## src/rtl/clock_pkg.sv

```systemverilog
// Shared encodings and defaults for the minutes/hours stage of the digital clock.
package clock_pkg;

  localparam int BCD_W        = 4;
  localparam int MIN_MAX_DEF  = 59;
  localparam int HOUR_MAX_DEF = 23;

  typedef enum logic [1:0] {
    ST_RUN      = 2'b00,
    ST_SET_MIN  = 2'b01,
    ST_SET_HOUR = 2'b10
  } state_t;

  // The state encoding doubles as the blink-field code shown to the display.
  function automatic logic [1:0] field_of(state_t s);
    return logic'(s == ST_SET_HOUR) ? 2'b10 :
           logic'(s == ST_SET_MIN)  ? 2'b01 : 2'b00;
  endfunction

endpackage

```

## src/rtl/bcd2_wrap_counter.sv

```systemverilog
// Two-digit BCD counter 00..MAX; increments on inc and wraps to 00 after MAX.
module bcd2_wrap_counter
  import clock_pkg::*;
#(
  parameter int MAX = 59
) (
  input  logic       Clk,
  input  logic       RST,
  input  logic       inc,
  output logic [7:0] out,
  output logic       wrap
);

  localparam logic [BCD_W-1:0] TENS_MAX  = BCD_W'(MAX / 10);
  localparam logic [BCD_W-1:0] UNITS_MAX = BCD_W'(MAX % 10);

  logic [BCD_W-1:0] r_tens;
  logic [BCD_W-1:0] r_units;

  assign out  = {r_tens, r_units};
  assign wrap = inc && (r_tens == TENS_MAX) && (r_units == UNITS_MAX);

  always_ff @(posedge Clk or negedge RST) begin
    if (!RST) begin
      r_tens  <= '0;
      r_units <= '0;
    end else if (inc) begin
      if (wrap) begin
        r_tens  <= '0;
        r_units <= '0;
      end else if (r_units == BCD_W'(9)) begin
        r_tens  <= r_tens + BCD_W'(1);
        r_units <= '0;
      end else begin
        r_units <= r_units + BCD_W'(1);
      end
    end
  end

endmodule

```

## src/rtl/count_min_hour.sv

```systemverilog
// Minutes/hours stage: counts minute carries, supports button time-set, flags day rollover.
module count_min_hour
  import clock_pkg::*;
#(
  parameter int MIN_MAX  = MIN_MAX_DEF,
  parameter int HOUR_MAX = HOUR_MAX_DEF
) (
  input  logic       Clk,
  input  logic       RST,
  input  logic       EN,
  input  logic       Min_Pulse,
  input  logic       Set_Mode,
  input  logic       Set_Sel,
  input  logic       Set_Inc,
  output logic [7:0] Minutes,
  output logic [7:0] Hours,
  output logic       Day_Pulse,
  output logic [1:0] Set_Field
);

  state_t     r_state;
  state_t     w_next_state;
  logic       r_min_q;
  logic       r_sel_q;
  logic       r_inc_q;
  logic       r_day;
  logic [1:0] r_field;

  logic w_ev_min;
  logic w_ev_sel;
  logic w_ev_inc;
  logic w_min_inc;
  logic w_hour_inc;
  logic w_min_wrap;
  logic w_hour_wrap;
  logic w_day;

  // History regs reset high so a level held through reset release is not an edge.
  always_ff @(posedge Clk or negedge RST) begin
    if (!RST) begin
      r_min_q <= 1'b1;
      r_sel_q <= 1'b1;
      r_inc_q <= 1'b1;
    end else begin
      r_min_q <= Min_Pulse;
      r_sel_q <= Set_Sel;
      r_inc_q <= Set_Inc;
    end
  end

  assign w_ev_min = Min_Pulse & ~r_min_q;
  assign w_ev_sel = Set_Sel   & ~r_sel_q;
  assign w_ev_inc = Set_Inc   & ~r_inc_q;

  // Increments come from the current state; the carry chain only runs in RUN.
  assign w_min_inc  = EN && (((r_state == ST_RUN) && w_ev_min) ||
                             ((r_state == ST_SET_MIN) && w_ev_inc));
  assign w_hour_inc = EN && (((r_state == ST_RUN) && w_min_wrap) ||
                             ((r_state == ST_SET_HOUR) && w_ev_inc));
  assign w_day      = (r_state == ST_RUN) && w_hour_wrap;

  always_comb begin
    w_next_state = r_state;
    if (EN) begin
      case (r_state)
        ST_RUN: begin
          if (Set_Mode) w_next_state = ST_SET_MIN;
        end
        ST_SET_MIN: begin
          if (!Set_Mode)     w_next_state = ST_RUN;
          else if (w_ev_sel) w_next_state = ST_SET_HOUR;
        end
        ST_SET_HOUR: begin
          if (!Set_Mode)     w_next_state = ST_RUN;
          else if (w_ev_sel) w_next_state = ST_SET_MIN;
        end
        default: w_next_state = ST_RUN;
      endcase
    end
  end

  always_ff @(posedge Clk or negedge RST) begin
    if (!RST) begin
      r_state <= ST_RUN;
      r_field <= 2'b00;
      r_day   <= 1'b0;
    end else begin
      r_state <= w_next_state;
      r_field <= field_of(w_next_state);
      r_day   <= w_day;
    end
  end

  bcd2_wrap_counter #(.MAX(MIN_MAX)) u_min (
    .Clk  (Clk),
    .RST  (RST),
    .inc  (w_min_inc),
    .out  (Minutes),
    .wrap (w_min_wrap)
  );

  bcd2_wrap_counter #(.MAX(HOUR_MAX)) u_hour (
    .Clk  (Clk),
    .RST  (RST),
    .inc  (w_hour_inc),
    .out  (Hours),
    .wrap (w_hour_wrap)
  );

  assign Day_Pulse = r_day;
  assign Set_Field = r_field;

endmodule
```

## config.mk

```make
export PLATFORM = asap7
export DESIGN_NAME = count_min_hour
export DESIGN_NICKNAME = d
export VERILOG_FILES = /design/src/rtl/clock_pkg.sv /design/src/rtl/bcd2_wrap_counter.sv /design/src/rtl/count_min_hour.sv
export SDC_FILE = /design/constraint.sdc
export NUM_CORES = 1
export LEC_CHECK = 0
export BUFFER_PORTS_ARGS = -buffer_cell BUFx4_ASAP7_75t_R
export CORE_MARGIN = 2
export CORE_UTILIZATION = 59
export CORNER = WC
export CTS_CLUSTER_DIAMETER = 20
export DETAILED_ROUTE_END_ITERATION = 12
export PLACE_DENSITY_LB_ADDON = 0.15
export SYNTH_ARGS = -nofsm -noshare
export SYNTH_HDL_FRONTEND = slang
export SYNTH_SLANG_ARGS = --single-unit
```

## constraint.sdc

```tcl
# times in ps, capacitances in fF
create_clock -name Clk -period 1240 [get_ports Clk]
set_input_delay 186 -clock Clk [delete_from_list [all_inputs] [get_ports Clk]]
set_output_delay 186 -clock Clk [all_outputs]
set_load 3 [all_outputs]
```

# Word-level counts from Yosys, hierarchy flattened
# Index checks and enable logic that the tools add are counted.
# classes
n_addsub,4
eq_ne,9
muxes,17
bitwise_logic,6
reduce_logical,18
# op_table
op,count
$mux W4,8
$add A4 B1 Y4 const B,4
$mux W2,7
$logic_and A1 B1 Y1,11
$eq A4 B2 Y1 const B,2
$eq A4 B4 Y1 const B,2
$pmux W2 S3,1
$eq A2 B1 Y1 const B,2
$eq A2 B2 Y1 const B,2
$eq A4 B3 Y1 const B,1
$reduce_and A2 Y1,2
$reduce_bool A2 Y1,2
$and A1 B1 Y1,3
$not A1 Y1,3
$logic_not A2 Y1,1
$logic_or A1 B1 Y1,2
$mux W1,1
# word_totals
register_bits,24
out_inout_bits,19

# Depth between registers and ports, before layout
# Gate-level depths: netlist (run 1).
# depth
word_depth,14
depth_mapped,7

# Cells and area by module
# Synthesis (run 1) repeated with hierarchy kept, for this count alone.
# hier_totals
hier_cells,128
area_unflattened_um2,18.487
# by_module_without_submodules
module,instances,cells_per_inst,area_per_inst_um2,seq_area_each_um2
bcd2_wrap_counter (u_hour),1,48,6.809,3.033
bcd2_wrap_counter (u_min),1,43,6.196,3.033
count_min_hour,1,37,5.482,3.033

# Worst setup path after synthesis (run 1)
# OpenSTA, ideal clock, no wires.
# synth_path
path_kind,input-to-reg
from,input Set_Inc
to,register r_day (netlist: Day_Pulse)
setup_time_ps,35.4
t_arrival_ps,489.9
required_time_ps,1204.6
setup_slack_ps,714.7
stages,7
path_cell_list,AND2x2 -> AO32x2 -> AND3x1 -> OA211x2 -> BUFx6f -> AND4x2 -> AND3x2
# synth_via
elab_chain_len,12
word_cells_on_any_way,13
classes_between,bitwise (1); reduce/logical (12)
# synth_rtl
element,line_no,source
start: declaration,count_min_hour.sv:14,"input logic Set_Inc,"
$and A1 B1 Y1 (*),count_min_hour.sv:53,assign w_ev_inc = Set_Inc & ~r_inc_q;
$logic_and A1 B1 Y1,count_min_hour.sv:57,((r_state == ST_SET_MIN) && w_ev_inc));
$logic_or A1 B1 Y1,count_min_hour.sv:56,assign w_min_inc = EN && (((r_state == ST_RUN) && w_ev_min) ||
$logic_and A1 B1 Y1,count_min_hour.sv:56,
$logic_and A1 B1 Y1 (2 in series),bcd2_wrap_counter.sv:21,assign wrap = inc && (r_tens == TENS_MAX) && (r_units == UNITS_MAX);
$logic_and A1 B1 Y1,count_min_hour.sv:58,assign w_hour_inc = EN && (((r_state == ST_RUN) && w_min_wrap) ||
$logic_or A1 B1 Y1 (*),count_min_hour.sv:58,
$logic_and A1 B1 Y1 (*),count_min_hour.sv:58,
$logic_and A1 B1 Y1 (*) (2 in series),bcd2_wrap_counter.sv:21,
$logic_and A1 B1 Y1 (*),count_min_hour.sv:60,assign w_day = (r_state == ST_RUN) && w_hour_wrap;
net w_day,count_min_hour.sv:36,logic w_day;
end signal: assignment,count_min_hour.sv:90,r_day <= w_day;
end: declaration,count_min_hour.sv:26,logic r_day;
# Mark *: on every way through the listed nets, which the timed path passes. The rest lies on a longest branch.
# A chain may end at the register's enable or synchronous reset.

# Worst setup path after layout (run 1)
# layout_path
from,register r_state[1]
to,register r_day (netlist: Day_Pulse)
# layout_via
elab_chain_len,12
word_cells_on_any_way,16
classes_between,eq/ne (2); reduce/logical (14)
# layout_rtl
element,line_no,source
start: declaration,count_min_hour.sv:21,state_t r_state;
start signal: assignment,count_min_hour.sv:88,r_state <= w_next_state;
$eq A2 B1 Y1 / $logic_not A2 Y1 (equally long branches),-,
$logic_and A1 B1 Y1 (on tied branches),"count_min_hour.sv:57, count_min_hour.sv:56",
$logic_or A1 B1 Y1,count_min_hour.sv:56,
$logic_and A1 B1 Y1,count_min_hour.sv:56,
$logic_and A1 B1 Y1 (2 in series),bcd2_wrap_counter.sv:21,
$logic_and A1 B1 Y1,count_min_hour.sv:58,
$logic_or A1 B1 Y1,count_min_hour.sv:58,
$logic_and A1 B1 Y1,count_min_hour.sv:58,
$logic_and A1 B1 Y1 (2 in series),bcd2_wrap_counter.sv:21,
$logic_and A1 B1 Y1 (*),count_min_hour.sv:60,
net w_day,count_min_hour.sv:36,
# Marked as above.

==> flow_summary.toml, run 1 <==
[outcome]
status = "completed"

[layout]
layout.cells.most_common = "BUFx4"
drive_gt1_share_pct = 33.5
mostFrequentLayoutCells = "25 x BUFx4, 24 x DFFASRHQNx1, 24 x TIEHIx1, 19 x INVx1, 12 x AND3x1"
fin_nets = 181
fillers = 144
syn2layout_area_growth_pct = 26.8
n_antenna_cell = 0
fin_cells = 211

[timing]
min_period_ps = 507
grt_setup_unrepaired = "false"
finalSetupViolCount = 0
finClkSkew_ps = 7.02
maxSlewHeadroom_pct = 70.1
hold_viol_final = 0
tightest_slew_ps = 95.5
finalCritPeriodShare_pct = 40.9
finalSetupTns_ps = 0
slew_viol_final = 0
max_freq_mhz = 1970

[routing]
wl_m2_um = 113
wl_per_cell_um = 1.58
wl_m4_um = 37
m3_wirelength_um = 170
drtIter0Drc = 34
via_per_inst = 6.01
via_count = 1268
wl_um = 333
firstDrtPassIters = 3
drc_errors = 0
antenna_left = 0

[global_route]
grt_pass1_wl_um = 546
grt_max_degree = 25
grt_pass1_vias = 1237
grt_usage_pct = 4.56
overflow = 0

[worst_setup_path]
reg2reg_to = "Day_Pulse"
critical_path.endpoint_type = "register"
reg2reg_depth = 6
r2r-start = "r_state[1]"
max_stage_delay_ps = 131
crit_chain = "AND4x1 -> AND5x1 -> AND3x1 -> OA211x2 -> AND4x2 -> AND3x2"
crit_required_ps = 1292
cp_slowest_cell = "DFFASRHQNx1"
cp_data_arrival_time_ps = 559
worstSetupPathType = "reg -> reg"
path_buf_inv = 0
cpLargestDelayFamily = "simple AND/OR/NAND/NOR gates"
start_kind = "register"
crit_fanout = 12
r2r_slack_ps = 733

[placement]
io_buffers = 25
gp_congestion = 0.513
place_inst = 207
dp_hpwl_um = 274

[floorplanning]
die_h_um = 9.54
start_util_pct = 64.7
die_x_um = 9.54
num_rows = 19
core_area_um2 = 28.0
pin_count = 26
dieArea_um2 = 91.0

[clock_tree]
cts_resized = 0
cts_tree = "done"
postCtsSetupRepairBufs = 0
clk_pin_slew_ps = 59
root_buffer = "BUFx2"
clock_latency_ps = 70
cts_hold_buf = 0
cts_made_buffers = 3
htreeDepth = 1
max-clock-path-buffers = 2
cts.sinks = 24

[yosys]
ys_types = 28
synth_area_leader_cell = "DFFASRHQNx1"
synthTopCellsByArea = "DFFASRHQNx1 50%, XNOR2x2 6.2%, AND3x1 5.8%"
synth-main-ff-cell = "DFFASRHQNx1"
async_flop_share_pct = 100
yosys_warnings = 1
synth_area_per_cell_um2 = 0.147
syn-instance-count = 123
synth_top_cell_area_share_pct = 50.3
synth_area_um2 = 18.1
ys_seq_area_share_pct = 50.3
ys_ff_latch = 24

[min_path]
hp-start = "u_min.r_units[3]"
min_to = "u_min.r_units[3]"
hold_class = "reg -> reg"
holdPathStages = 1

[pwr]
powerDensity_nw_per_um2 = 3060
vdd_drop_max_v = 0.00188
power_leakage_nw = 233

[job]
maxCapViolCount = 0
[per-layer routing]
layer | track usage [%] | vias up | part of all wire, %
M7 | 0 | - | 0
M6 | 0 | 0 | 0
M5 | 1.28 | 0 | 3.6
M4 | 1.86 | 13 | 11
M3 | 9.38 | 84 | 51
M2 | 9.64 | 688 | 34
M1 | - | 483 | -
[synthesized netlist by cell type, types with 3 or more instances]
cell type,count
AND3x1,12
INVx2,4
AND2x2,6
INVx1,19
OAI21x1,4
NOR2x1,3
XNOR2x2,7
AND4x1,4
AO21x1,8
NAND2x1,6
DFFASRHQNx1,24
OA21x2,4
[registers in the layout, summed over array words and instances (netlist names)]
name	cells
Day_Pulse	1
Set_Field	2
r_inc_q	1
r_min_q	1
r_sel_q	1
r_state	2
u_hour.r_tens	4
u_hour.r_units	4
u_min.r_tens	4
u_min.r_units	4
[logic make-up after synthesis]
| logic type | Yosys count | share of synthesized area [%] |
|---|---|---|
| simple gates | 44 | 23.4 |
| buf+inv | 26 | 7.49 |
| flops | 24 | 50.3 |
| compound gates | 21 | 12.3 |
| xor+xnor | 7 | 6.20 |
| other cells | 1 | 0.242 |
[how the worst max path moves through the flow]
stage,startpoint,depth (start not counted),slack (ps),to
2_1_floorplan,Set_Inc,7,715,Day_Pulse
3_3_place_gp,Set_Inc,7,675,Day_Pulse
3_5_place_dp,Set_Inc,7,671,Day_Pulse
4_1_cts,r_state[1],6,732,Day_Pulse
5_1_grt,r_state[1],6,716,Day_Pulse
6_report,r_state[1],6,733,Day_Pulse
[report_power, final]
group	internal, mW	total (mW)	switching (mW)
sequential	0.0226	0.0287	0.00604
combinational	0.0157	0.0324	0.0165
clock	0.00407	0.00906	0.00498
[layout make-up]
type                    instances  area, µm²  area share [%]
flip-flops and latches         24       9.10            39.7
multi-input cells              72       7.60            33.1
clock buffers                   4      0.394            1.72
inverters                      24       1.14            4.96
well taps                      38       1.11            4.83
repair buffers                 25       2.55            11.1
tie cells                      24       1.05            4.58
[metrics by stage]
| step | utilization, % | power, mW | hold slack (ps) | setup slack, ps | cell area [µm²] |
|---|---|---|---|---|---|
| 3_5_place_dp | 80.6 | 0.0618 | 93.1 | 671 | 22.5 |
| 3_3_place_gp | 80.6 | 0.0609 | 90.8 | 675 | 22.5 |
| 4_1_cts | 82.0 | 0.0706 | 91.3 | 732 | 22.9 |
| 2_1_floorplan | - | 0.0504 | 88.0 | 715 | 19.1 |
| 5_1_grt | 82.0 | 0.0727 | 95.6 | 716 | 22.9 |
| 6_report | 82.0 | 0.0702 | 92.8 | 733 | 22.9 |
(Power assumes the default switching activity.)
==> run 2: changes to the inputs <==
--- a/config.mk
+++ b/config.mk
@@ -7,7 +7,7 @@
 export LEC_CHECK = 0
 export BUFFER_PORTS_ARGS = -buffer_cell BUFx4_ASAP7_75t_R
 export CORE_MARGIN = 2
-export CORE_UTILIZATION = 59
+export CORE_UTILIZATION = 50
 export CORNER = WC
 export CTS_CLUSTER_DIAMETER = 20
 export DETAILED_ROUTE_END_ITERATION = 12
==> constraint.sdc (replaced) <==
# times in ps, capacitances in fF
create_clock -name Clk -period 410 [get_ports Clk]
set_input_delay 61.5 -clock Clk [delete_from_list [all_inputs] [get_ports Clk]]
set_output_delay 61.5 -clock Clk [all_outputs]
set_load 3 [all_outputs]
==> flow_summary.toml, run 2 (synthesized netlist as in run 1, its figures left out) <==
[clock_tree]
clock_latency_ps = 74
cts.sinks = 24
cts_tree = "done"
max-clock-path-buffers = 2
htreeDepth = 1
clk_pin_slew_ps = 63
root_buffer = "BUFx2"
cts_made_buffers = 3

[routing]
firstDrtPassIters = 2
drtIter0Drc = 39
wl_per_cell_um = 1.50
wl_um = 360
via_count = 1358
drc_errors = 0
antenna_left = 0
via_per_inst = 5.66

[floorplanning]
dieArea_um2 = 100
pin_count = 26
die_h_um = 10.0
core_area_um2 = 33.7
start_util_pct = 53.7
die_x_um = 10.0
num_rows = 21

[placement]
io_buffers = 25
dp_hpwl_um = 297
dpl_cell_area_um2 = 24.0
place_inst = 230
gp_congestion = 0.483

[worst_setup_path]
max_stage_delay_ps = 112
start_kind = "register"
critical_path.endpoint_type = "register"
crit_required_ps = 456
worstSetupPathType = "reg -> reg"
r2r_slack_ps = -27
r2r-start = "r_state[0]"
crit_fanout = 6
crit_chain = "AND4x1 -> AND5x1 -> AND3x1 -> OA211x2 -> AND4x2 -> AND3x2"
cp_slowest_cell = "DFFASRHQNx1"
reg2reg_depth = 6
reg2reg_to = "Day_Pulse"
cp_data_arrival_time_ps = 483

[layout]
fin_cells = 240
fin_nets = 206
fin_area_um2 = 24.9
n_antenna_cell = 0
mostFrequentLayoutCells = "27 x BUFx2, 25 x BUFx4, 24 x DFFASRHQNx1, 24 x TIEHIx1, 19 x INVx1"
layout.cells.most_common = "BUFx2"
drive_gt1_share_pct = 41.9
syn2layout_area_growth_pct = 37.5

[outcome]
status = "finished with violations"
violations = "negative setup slack"

[job]
maxCapViolCount = 0

[global_route]
grt_pass1_vias = 1302
grt_usage_pct = 4.58
grt_max_degree = 25
grt_pass1_wl_um = 588
overflow = 0

[pwr]
vdd_drop_max_v = 0.00312
powerDensity_nw_per_um2 = 9030
power_leakage_nw = 269

[timing]
finalSetupViolCount = 9
tightest_slew_ps = 96.8
whs_ps = 12.6
max_freq_mhz = 2290
setup_ws_ps = -27.1
hold_viol_final = 0
grt_setup_unrepaired = "true"
finalCritPeriodShare_pct = 107
finClkSkew_ps = 9.15
slew_viol_final = 0
maxSlewHeadroom_pct = 69.7
min_period_ps = 437

[min_path]
hold_class = "in -> async"
run 2: routing by layer:
metal | share of wire (%) | up-vias | GRT usage (%) | wire, µm
M1 | - | 533 | - | -
M2 | 35 | 728 | 9.00 | 127
M3 | 54 | 79 | 10.0 | 194
M4 | 8.1 | 18 | 1.70 | 29
M5 | 2.5 | 0 | 1.37 | 9
M6 | 0 | 0 | 0 | 0
M7 | 0 | - | 0 | 0
run 2: timing repair:
| action | CTS | global route |
|---|---|---|
| resized for setup | 0 | 1 |
| setup endpoints to repair | 9 | 9 |
| endpoints found under the hold margin | 24 | 0 |
| pin swaps | 9 | 4 |
| setup buffers | 1 | 1 |
| gates cloned | 0 | 0 |
| hold buffers | 4 | 0 |
run 2: layout make-up:
cell class                 instances  area, µm²
inverter                          24       1.14
sequential                        24       9.10
timing repair buffer              50       4.39
tap                               42       1.22
fill                             189       8.79
tie                               24       1.05
multi-input combinational         72       7.60
clock buffer                       4      0.394
run 2: per-stage QoR:
| step | setup slack (ps) | utilization [%] | setup TNS (ps) | power (mW) |
|---|---|---|---|---|
| floorplan | -59.6 | - | -134 | 0.152 |
| global placement | -9.38 | 71.4 | -26.5 | 0.196 |
| detailed placement | -18.8 | 71.4 | -70.9 | 0.199 |
| CTS | -25.5 | 73.6 | -132 | 0.227 |
| global route | -34.6 | 73.9 | -201 | 0.235 |
| finish | -27.1 | 73.9 | -122 | 0.225 |
run 2: power breakdown:
part / internal, mW / switching (mW)
clock: 0.0123 / 0.0158
sequential: 0.0684 / 0.0110
combinational: 0.0576 / 0.0594
total: 0.138 / 0.0861
run 2: how the worst max path moves through the flow:
stage | start | end | depth (start not counted)
finish | r_state[0] | Day_Pulse | 6
global placement | r_state[0] | u_hour.r_units[3] | 7
CTS | r_state[0] | Day_Pulse | 6
detailed placement | r_state[0] | u_hour.r_units[3] | 7
floorplan | r_state[1] | Day_Pulse | 7
global route | r_state[0] | Day_Pulse | 6
run 2: critical path: cells and delay by family, from the launching register on:
kind | cells | cell delay, ps
AO/OA/AOI/OAI | 1 | 53
AND/OR/NAND/NOR | 5 | 244
flip-flops | 1 | 112
==> run 3: changes to the inputs <==
--- a/config.mk
+++ b/config.mk
@@ -6,10 +6,11 @@
 export NUM_CORES = 1
 export LEC_CHECK = 0
 export BUFFER_PORTS_ARGS = -buffer_cell BUFx4_ASAP7_75t_R
-export CORE_MARGIN = 2
+export CORE_MARGIN = 0.75
 export CORE_UTILIZATION = 50
 export CORNER = WC
 export CTS_CLUSTER_DIAMETER = 20
+export CTS_CLUSTER_SIZE = 30
 export DETAILED_ROUTE_END_ITERATION = 12
 export PLACE_DENSITY_LB_ADDON = 0.15
 export SYNTH_ARGS = -nofsm -noshare
==> flow_summary.toml, run 3 (synthesized netlist as in run 1, its figures left out) <==
[outcome]
status = "finished with violations"
violations = "negative setup slack"

[routing]
drtIter0Drc = 18
via_per_inst = 5.41
antenna_left = 0
wl_um = 323
drc_errors = 0
firstDrtPassIters = 2
wl_per_cell_um = 1.31
via_count = 1336

[pwr]
cellInternalPower_mw = 0.134
switching_share_pct = 38.7
vdd_drop_max_v = 0.00254
powerDensity_nw_per_um2 = 8650
power_leakage_nw = 277
clkPwrFrac_pct = 9.4
power_mw = 0.219
pwr-share-comb_pct = 54.5
sequentialPowerShare_pct = 36.1
p_sw_mw = 0.0850

[clock_tree]
htreeDepth = 1
cts_tree = "done"
root_buffer = "BUFx2"
clock_latency_ps = 70
max-clock-path-buffers = 2
clk_pin_slew_ps = 57
cts.sinks = 24
cts_made_buffers = 3

[timing]
setup_ws_ps = -32.4
hold_viol_final = 0
finalSetupViolCount = 11
finClkSkew_ps = 7.05
min_period_ps = 442
maxSlewHeadroom_pct = 71.8
slew_viol_final = 0
finalCritPeriodShare_pct = 108
tightest_slew_ps = 90.3
finalSetupTns_ps = -195
max_freq_mhz = 2260
grt_setup_unrepaired = "true"

[worst_setup_path]
max_stage_delay_ps = 116
cp_data_arrival_time_ps = 487
r2r_slack_ps = -32
cp.depth = 6
path_buf_inv = 0
startpoint = "r_state[0]"
crit_end = "Day_Pulse"
reg2reg_depth = 6
crit_chain = "AND4x1 -> AND5x1 -> AND3x1 -> OA211x2 -> AND4x2 -> AND3x2"
worstSetupPathType = "reg -> reg"
critical_path.endpoint_type = "register"
cp_slowest_cell = "DFFASRHQNx1"
start_kind = "register"
crit_required_ps = 454
r2r-start = "r_state[0]"
reg2reg_to = "Day_Pulse"
cpLargestDelayFamily = "simple AND/OR/NAND/NOR gates"
crit_fanout = 5

[floorplanning]
num_rows = 22
pin_count = 26
start_util_pct = 50.8
die_h_um = 7.52
core_area_um2 = 35.6
die_x_um = 7.52
dieArea_um2 = 56.5

[layout]
mostFrequentLayoutCells = "31 x BUFx2, 25 x BUFx4, 24 x DFFASRHQNx1, 24 x TIEHIx1, 19 x INVx1"
n_antenna_cell = 0
fin_nets = 212
layout.cells.most_common = "BUFx2"
drive_gt1_share_pct = 43.8
syn2layout_area_growth_pct = 40.0

[placement]
dp_hpwl_um = 260
gp_congestion = 0.501
io_buffers = 25

[min_path]
hold_class = "in -> async"

[global_route]
grt_usage_pct = 7.80
grt_max_degree = 25
overflow = 0
grt_pass1_vias = 1367
grt_pass1_wl_um = 566

[job]
maxCapViolCount = 0
run 3: changes by cell type in the layout (fill, tap and decap cells not counted):
cell    change
AND3x1      -1
BUFx2       +4
BUFx6f      +1
BUFx4f      +1
BUFx8       -1
AND3x2      +1
run 3: stage by stage:
| step | instance area, µm² | utilization [%] | cells | hold WS [ps] | setup slack, ps |
|---|---|---|---|---|---|
| 6_report | 25.3 | 71.2 | 247 | 16.7 | -32.4 |
| 5_1_grt | 25.3 | 71.2 | 247 | 13.3 | -45.1 |
| 4_1_cts | 25.2 | 70.8 | 246 | 16.8 | -26.2 |
| 3_5_place_dp | 24.3 | 68.1 | 234 | 81.6 | -23.5 |
| 3_3_place_gp | 24.3 | 68.1 | 234 | 81.1 | -17.5 |
| 2_1_floorplan | 19.1 | - | 146 | 18.7 | -59.6 |
run 3: worst min-delay path by stage:
| stage | start | end | slack [ps] | cells after the start |
|---|---|---|---|---|
| after floorplan | RST | r_inc_q | 19 | 0 |
| after global placement | Set_Inc | r_inc_q | 81 | 1 |
| after detailed placement | Min_Pulse | r_min_q | 82 | 1 |
| after CTS | RST | u_hour.r_units[0] | 17 | 2 |
| after global routing | RST | u_hour.r_units[0] | 13 | 2 |
| final | RST | u_hour.r_units[1] | 17 | 2 |
run 3: power by group through the flow:
stage	logic (mW)	clock network, mW	registers (mW)
finish	0.119	0.0206	0.0792
global placement	0.116	0	0.0809
floorplan	0.0668	0	0.0852
CTS	0.120	0.0209	0.0793
detailed placement	0.117	0	0.0810
global route	0.126	0.0227	0.0806
run 3: layout make-up:
| cell class | instances | area [µm²] |
|---|---|---|
| fill | 185 | 10.3 |
| sequential | 24 | 9.10 |
| multi-input combinational | 72 | 7.61 |
| timing repair buffer | 56 | 4.94 |
| tap | 44 | 1.28 |
| inverter | 24 | 1.14 |
| tie | 24 | 1.05 |
| clock buffer | 3 | 0.219 |
run 3: metal layers:
metal	vias up	track usage, %	routed length, µm
M7	-	0	0
M6	0	0	0
M5	0	2.47	10
M4	17	2.34	25
M3	59	16.7	170
M2	716	16.3	117
M1	544	-	-
run 3: worst reg2reg max path, stage by stage (launching register included):
cell and delay, ps:
DFFASRHQNx1 116, AND4x1 53, AND5x1 54, AND3x1 43, OA211x2 52, AND4x2 57, AND3x2 42
run 3: what timing repair did:
item,4_1_cts,5_1_grt
setup buffers,5,1
hold buffers,4,0
gates resized for setup,0,2
endpoints found under the hold margin,24,0
endpoints found under the setup margin,10,12
pin swaps,4,1
